[src/rtl/rob_tagged.sv]
`default_nettype none
// ============================================================================
// Module   : rob_tagged
// Purpose  : Tag-addressed circular reorder buffer with in-order commit and
//            flush on jump-target mismatch. Optional macro ROB_WB_BYPASS_EN
//            lets a writeback to the head tag commit in the same cycle.
// Revision : 1.0 - initial release
// ============================================================================
module rob_tagged #(
  parameter int DEPTH  = 16,
  parameter int TAG_W  = 4,
  parameter int DATA_W = 32,
  parameter int PC_W   = 32,
  parameter int RD_W   = 5,
  parameter int NUM_WB = 2
) (
  input  logic                     clk,
  input  logic                     rst,
  input  logic                     disp_valid,
  output logic                     disp_ready,
  input  logic [PC_W-1:0]          disp_pc,
  input  logic [RD_W-1:0]          disp_rd,
  output logic [TAG_W-1:0]         disp_tag,
  input  logic [NUM_WB-1:0]        wb_valid,
  input  logic [NUM_WB*TAG_W-1:0]  wb_tag,
  input  logic [NUM_WB*DATA_W-1:0] wb_data,
  input  logic [NUM_WB*PC_W-1:0]   wb_jpc,
  output logic                     commit_valid,
  output logic [TAG_W-1:0]         commit_tag,
  output logic [PC_W-1:0]          commit_pc,
  output logic [RD_W-1:0]          commit_rd,
  output logic [DATA_W-1:0]        commit_data,
  output logic                     flush,
  output logic [PC_W-1:0]          flush_pc,
  output logic [TAG_W:0]           count,
  output logic                     empty
);

  localparam logic [PC_W-1:0] C_PC_STEP = PC_W'(4);
  localparam logic [TAG_W:0]  C_FULL    = (TAG_W+1)'(DEPTH);
  localparam logic [TAG_W-1:0] C_TAG_ONE = TAG_W'(1);

  logic [DEPTH-1:0]  r_valid;
  logic [DEPTH-1:0]  r_done;
  logic [PC_W-1:0]   r_pc   [DEPTH];
  logic [PC_W-1:0]   r_jpc  [DEPTH];
  logic [RD_W-1:0]   r_rd   [DEPTH];
  logic [DATA_W-1:0] r_data [DEPTH];
  logic [TAG_W-1:0]  r_head;
  logic [TAG_W-1:0]  r_tail;
  logic [TAG_W:0]    r_count;

  logic [TAG_W-1:0]  w_wb_tag  [NUM_WB];
  logic [DATA_W-1:0] w_wb_data [NUM_WB];
  logic [PC_W-1:0]   w_wb_jpc  [NUM_WB];
  logic [NUM_WB-1:0] w_wb_hit;

  logic              w_commit;
  logic              w_mispredict;
  logic              w_disp;
  logic [DATA_W-1:0] w_c_data;
  logic [PC_W-1:0]   w_c_jpc;
  logic [PC_W-1:0]   w_head_seq_pc;

  // Writebacks landing in the flush cycle belong to discarded instructions.
  for (genvar k = 0; k < NUM_WB; k++) begin : g_wb_unpack
    assign w_wb_tag[k]  = wb_tag[k*TAG_W +: TAG_W];
    assign w_wb_data[k] = wb_data[k*DATA_W +: DATA_W];
    assign w_wb_jpc[k]  = wb_jpc[k*PC_W +: PC_W];
    assign w_wb_hit[k]  = wb_valid[k] & r_valid[w_wb_tag[k]] & ~flush;
  end

`ifdef ROB_WB_BYPASS_EN
  logic              w_head_hit;
  logic [DATA_W-1:0] w_hh_data;
  logic [PC_W-1:0]   w_hh_jpc;

  // Descending scan: the lowest-index channel is assigned last and wins.
  always_comb begin
    w_head_hit = 1'b0;
    w_hh_data  = '0;
    w_hh_jpc   = '0;
    for (int k = NUM_WB-1; k >= 0; k--) begin
      if (w_wb_hit[k] && (w_wb_tag[k] == r_head)) begin
        w_head_hit = 1'b1;
        w_hh_data  = w_wb_data[k];
        w_hh_jpc   = w_wb_jpc[k];
      end
    end
  end

  always_comb begin
    w_commit = r_valid[r_head] & (r_done[r_head] | w_head_hit);
    w_c_data = r_done[r_head] ? r_data[r_head] : w_hh_data;
    w_c_jpc  = r_done[r_head] ? r_jpc[r_head]  : w_hh_jpc;
  end
`else
  assign w_commit = r_valid[r_head] & r_done[r_head];
  assign w_c_data = r_data[r_head];
  assign w_c_jpc  = r_jpc[r_head];
`endif

  assign w_head_seq_pc = r_pc[r_head] + C_PC_STEP;
  assign w_mispredict  = w_commit & (w_c_jpc != w_head_seq_pc);

  assign disp_ready = (r_count < C_FULL) & ~flush;
  assign disp_tag   = r_tail;
  assign w_disp     = disp_valid & disp_ready & ~w_mispredict;
  assign count      = r_count;
  assign empty      = (r_count == '0);

  always_ff @(posedge clk or negedge rst) begin
    if (!rst) begin
      r_valid      <= '0;
      r_done       <= '0;
      r_head       <= '0;
      r_tail       <= '0;
      r_count      <= '0;
      commit_valid <= 1'b0;
      commit_tag   <= '0;
      commit_pc    <= '0;
      commit_rd    <= '0;
      commit_data  <= '0;
      flush        <= 1'b0;
      flush_pc     <= '0;
    end else begin
      commit_valid <= w_commit;
      flush        <= w_mispredict;
      if (w_commit) begin
        commit_tag  <= r_head;
        commit_pc   <= r_pc[r_head];
        commit_rd   <= r_rd[r_head];
        commit_data <= w_c_data;
      end
      for (int k = 0; k < NUM_WB; k++) begin
        if (w_wb_hit[k]) r_done[w_wb_tag[k]] <= 1'b1;
      end
      if (w_mispredict) begin
        flush_pc <= w_c_jpc;
        r_valid  <= '0;
        r_done   <= '0;
        r_head   <= '0;
        r_tail   <= '0;
        r_count  <= '0;
      end else begin
        if (w_commit) begin
          r_valid[r_head] <= 1'b0;
          r_head          <= r_head + C_TAG_ONE;
        end
        if (w_disp) begin
          r_valid[r_tail] <= 1'b1;
          r_done[r_tail]  <= 1'b0;
          r_tail          <= r_tail + C_TAG_ONE;
        end
        case ({w_disp, w_commit})
          2'b10:   r_count <= r_count + 1'b1;
          2'b01:   r_count <= r_count - 1'b1;
          default: r_count <= r_count;
        endcase
      end
    end
  end

  // The tail slot is never valid while a dispatch is accepted, so dispatch
  // and writeback never target the same entry in one cycle.
  always_ff @(posedge clk) begin
    for (int k = NUM_WB-1; k >= 0; k--) begin
      if (w_wb_hit[k]) begin
        r_data[w_wb_tag[k]] <= w_wb_data[k];
        r_jpc[w_wb_tag[k]]  <= w_wb_jpc[k];
      end
    end
    if (w_disp) begin
      r_pc[r_tail]  <= disp_pc;
      r_rd[r_tail]  <= disp_rd;
      r_jpc[r_tail] <= disp_pc + C_PC_STEP;
    end
  end

endmodule
`default_nettype wire

[config.mk]
export PLATFORM = asap7
export DESIGN_NAME = rob_tagged
export DESIGN_NICKNAME = d
export VERILOG_FILES = /design/src/rtl/rob_tagged.sv
export SDC_FILE = /design/constraint.sdc
export NUM_CORES = 2
export LEC_CHECK = 0
export BUFFER_PORTS_ARGS = -buffer_cell BUFx2_ASAP7_75t_R
export CAP_MARGIN = 25
export CELL_PAD_IN_SITES_DETAIL_PLACEMENT = 1
export CELL_PAD_IN_SITES_GLOBAL_PLACEMENT = 2
export CORE_MARGIN = 1
export CORE_UTILIZATION = 44
export CORNER = TC
export CTS_BUF_LIST = BUFx4_ASAP7_75t_R BUFx8_ASAP7_75t_R BUFx16f_ASAP7_75t_R
export CTS_CLUSTER_DIAMETER = 50
export CTS_CLUSTER_SIZE = 25
export DETAILED_ROUTE_END_ITERATION = 8
export PLACE_DENSITY_LB_ADDON = 0.1
export REMOVE_ABC_BUFFERS = 1
export SLEW_MARGIN = 5
export SYNTH_ARGS = -nofsm -noshare
export SYNTH_HDL_FRONTEND = slang
export SYNTH_SLANG_ARGS = --single-unit
[constraint.sdc]
# times in ps, capacitances in fF
create_clock -name clk -period 2400 [get_ports clk]
set_input_delay 240 -clock clk [delete_from_list [all_inputs] [get_ports clk]]
set_output_delay 240 -clock clk [all_outputs]
set_load 2 [all_outputs]
==> impl_metrics.toml <==
[outcome]
status = "complete, but fails checks"
violations = "max-slew violations"

[place]
dpl-instance-area_um2 = 1470
dp.cells = 12800
port_buffers = 295
dp_hpwl_um = 30800
pre_cts_ws_ps = 1045
gp_congestion = 0.585

[floorplanning]
num_io_pins = 296
core_area_um2 = 3390
die_x_um = 60.4
initial_utilization_pct = 44.3
die_y_um = 60.4
num_rows = 215
fp.dieArea_um2 = 3640

[cts]
cts_made_buffers = 84
cts_tree = "done"
cts.sinks = 1768
post-cts-setup-buffers = 0
cts_resized = 0
cts_root_buf = "BUFx16f"
path_clk_slew_ps = 19
htree_levels = 3
clock_latency_ps = 119
clockBufferDepth = 4
cts_hold_buffers = 0

[worst_setup_path]
critPathKind = "reg -> reg"
r2r-end = "r_jpc[8][12]$_DFFE_PP_"
endpoint = "r_jpc[8][12]$_DFFE_PP_"
critPathLaunchType = "flip-flop"
r2r-start = "r_head[1]$_DFFE_PN0P_"
endpoint_kind = "flip-flop"
worstPathMaxFanout = 132
r2r_cells = 19
crit_start = "r_head[1]$_DFFE_PN0P_"
worstPathRequired_ps = 2505
regToRegSetupSlack_ps = 958
arrival_ps = 1547

[synthesis]
synth_area_leaders = "DFFHQNx1, AO21x1, OA211x2, NAND2x1, AND3x1"
yosys_warnings = 1
synth_compound_area_share_pct = 28.7
yosysTopAreaCell = "DFFHQNx1"
avgSynthCellArea_um2 = 0.117
ys_async_sr_fraction_pct = 8.60
synthXorXnorAreaFrac_pct = 0.795
synth_comb_area_leader = "compound AO/OA/AOI/OAI gates"
synth_simple_gate_area_share_pct = 25.3
ys_ff_latch = 1768
synthAdderAreaFrac_pct = 0.0272
synth-main-ff-cell = "DFFHQNx1"
ys_seq_area_share_pct = 35.3
netlist_area_um2 = 1500
synth_top_cell_area_share_pct = 31.4
synth_cell_types = 50
synthCells = 12800

[layout]
syn_to_final_growth_pct = -0.0304
register_area_um2 = 529
n_antenna_cell = 0
fillers = 22100
postLayoutCoreUtil_pct = 44.3
multi_input_area_um2 = 822
nNetsFinal = 12400
fin_area_um2 = 1500
drive_gt1_share_pct = 25.6
instances_no_fill = 12900

[global_routing]
gr-total-overflow = 0
grt_max_degree = 133
grt_pass1_vias = 107000
grt_pass1_wl_um = 73300
grt.total_usage_pct = 16.8

[drt]
wl_um = 53400
ant_nets = 0
drt_first_pass_iters = 4
route.m4.wl_um = 5510
vias_per_cell = 9.62
wl_m2_um = 19500
drt-initial-drc-count = 2708
m3WireLength_um = 27000
routed-via-count = 124000
wl_per_cell_um = 4.14
drc_errors = 0

[sta]
rsz0062_at_grt = "false"
tns_ps = 0
hold_viol = 0
worst_slack_ps = 958
fmax_mhz = 694
finalMaxSlewViolations = 16
slew_headroom_pct = -3.79
finalSetupViolations = 0
layout_worst_path_cycle_share_pct = 60.1
fin_crit_ps = 1442
worstMarginPinSlew_ps = 332
fin_skew_ps = 16.2

[job]
drv_cap = 0

[worst_hold_path]
hold_class = "reg -> reg"

[power]
leakage_nw = 1300
power.density_nw_per_um2 = 2700
peakVddDrop_mv = 1.08
placed cells by master (no fill, tap or decap), drive strengths merged, types with 2 or more instances in the layout:
| master | netlist | layout |
|---|---|---|
| NOR2 | 652 | 652 |
| AO22 | 2 | 2 |
| OA33 | 48 | 48 |
| OAI21 | 22 | 22 |
| OA211 | 1172 | 1172 |
| NAND3 | 4 | 4 |
| XNOR2 | 44 | 44 |
| AND4 | 26 | 26 |
| BUF | 1376 | 645 |
| TIEHI | 1 | 152 |
| AOI211 | 9 | 9 |
| AO21 | 2432 | 2432 |
| AND2 | 459 | 459 |
| AND5 | 9 | 9 |
| AO32 | 4 | 4 |
| OA21 | 549 | 549 |
| OR3 | 301 | 301 |
| DFFASRHQN | 152 | 152 |
| DFFHQN | 1616 | 1616 |
| OR5 | 4 | 4 |
| INV | 986 | 989 |
| NOR3 | 4 | 4 |
| NAND2 | 1453 | 1453 |
| AO31 | 3 | 3 |
| AND3 | 1184 | 1184 |
| AO221 | 36 | 36 |
| OAI22 | 2 | 2 |
| OR2 | 144 | 144 |
| FA | 2 | 2 |
| AO211 | 2 | 2 |
| XOR2 | 30 | 30 |
| OR4 | 53 | 53 |
| AOI21 | 51 | 51 |
worst max-delay path, cell delays in order, from the launching register on:
cell         delay (ps)
DFFASRHQNx1          82
BUFx3                60
BUFx3                80
BUFx10               75
NAND2x1              54
OA211x2              36
OA33x2               29
AND2x2               29
AND5x1               79
AND4x2               82
AND3x1               40
XNOR2x2              36
OR5x1                52
OR5x1                50
BUFx3                43
AO21x2               80
BUFx3                62
BUFx3                92
OA211x2              85
AO21x1               24
area by class of cell:
type                       instances  area share [%]
clock buffer                     118            2.04
multi-input combinational       8704            54.9
tie                              152           0.444
clock inverter                     3          0.0273
sequential                      1768            35.3
tap                              647            1.26
timing repair buffer             527            3.17
inverter                         986            2.90
synthesized netlist by cell type (3+ instances only):
cell type / instances
AO21x1: 2428
DFFHQNx1: 1616
NAND2x1: 1451
BUFx2: 1231
AND3x1: 1183
OA211x2: 1172
INVx1: 982
NOR2x1: 649
OA21x2: 549
AND2x2: 459
OR3x1: 301
DFFASRHQNx1: 152
OR2x2: 144
BUFx3: 102
OR4x1: 53
AOI21x1: 51
OA33x2: 48
XNOR2x2: 41
AO221x1: 36
XOR2x2: 30
AND4x1: 24
OAI21x1: 22
BUFx4f: 19
BUFx6f: 19
AOI211x1: 9
AND5x1: 6
BUFx12f: 5
AO21x2: 4
AO32x1: 4
NAND3x1: 4
NOR3x1: 4
OR5x1: 4
AND5x2: 3
AO31x2: 3
NOR2x2: 3
XNOR2x1: 3
power breakdown:
| group | switching, mW | total [mW] | internal (mW) |
|---|---|---|---|
| Clock | 0.311 | 0.582 | 0.271 |
| Sequential | 0.267 | 1.89 | 1.62 |
| Combinational | 0.668 | 1.58 | 0.913 |
worst min path at each step:
stage | start | to | slack, ps | depth (start not counted)
2_1_floorplan | r_pc[14][2]$_DFFE_PP_ | r_pc[14][2]$_DFFE_PP_ | 51 | 1
3_3_place_gp | r_pc[14][2]$_DFFE_PP_ | r_pc[14][2]$_DFFE_PP_ | 52 | 1
3_5_place_dp | r_pc[11][2]$_DFFE_PP_ | r_pc[11][2]$_DFFE_PP_ | 54 | 1
4_1_cts | r_pc[11][2]$_DFFE_PP_ | r_pc[11][2]$_DFFE_PP_ | 54 | 1
5_1_grt | r_pc[7][2]$_DFFE_PP_ | r_pc[7][2]$_DFFE_PP_ | 56 | 1
6_report | r_pc[11][2]$_DFFE_PP_ | r_pc[11][2]$_DFFE_PP_ | 54 | 1
state kept, by name, summed over array words and instances, names as in the netlist:
signal / flops
commit_rd: 5
r_pc: 512
flush_pc: 32
count: 5
r_jpc: 512
flush: 1
r_rd: 80
commit_data: 32
r_valid: 16
r_done: 16
commit_pc: 32
disp_tag: 4
r_head: 4
commit_tag: 4
r_data: 512
commit_valid: 1
kinds of logic (layout without fill, tap and decap cells):
kind of cell	count (synthesis)	after routing
other	1	152
DFF	1768	1768
adders and majority gates	2	2
xor gates and xnor gates	74	74
buffers and inverters	2362	1634
AOI/OAI and AO/OA	4335	4335
and+or+nand+nor	4293	4293
stage by stage:
stage / hold slack (ps) / power, mW
final: 53.7 / 4.05
after global routing: 56.2 / 4.16
after CTS: 54.1 / 4.05
after detailed placement: 54.1 / 3.49
after global placement: 52.4 / 3.46
after floorplan: 50.5 / 3.29
routing by layer:
metal	GRT usage (%)	up-vias	part of all wire, %
M5	2.93	6	2.7
M1	-	42200	-
M7	0	-	0
M4	3.70	771	10
M6	0	0	0.011
M3	36.7	8638	51
M2	38.0	72500	36
No activity file was read; power rests on OpenSTA's default activity.
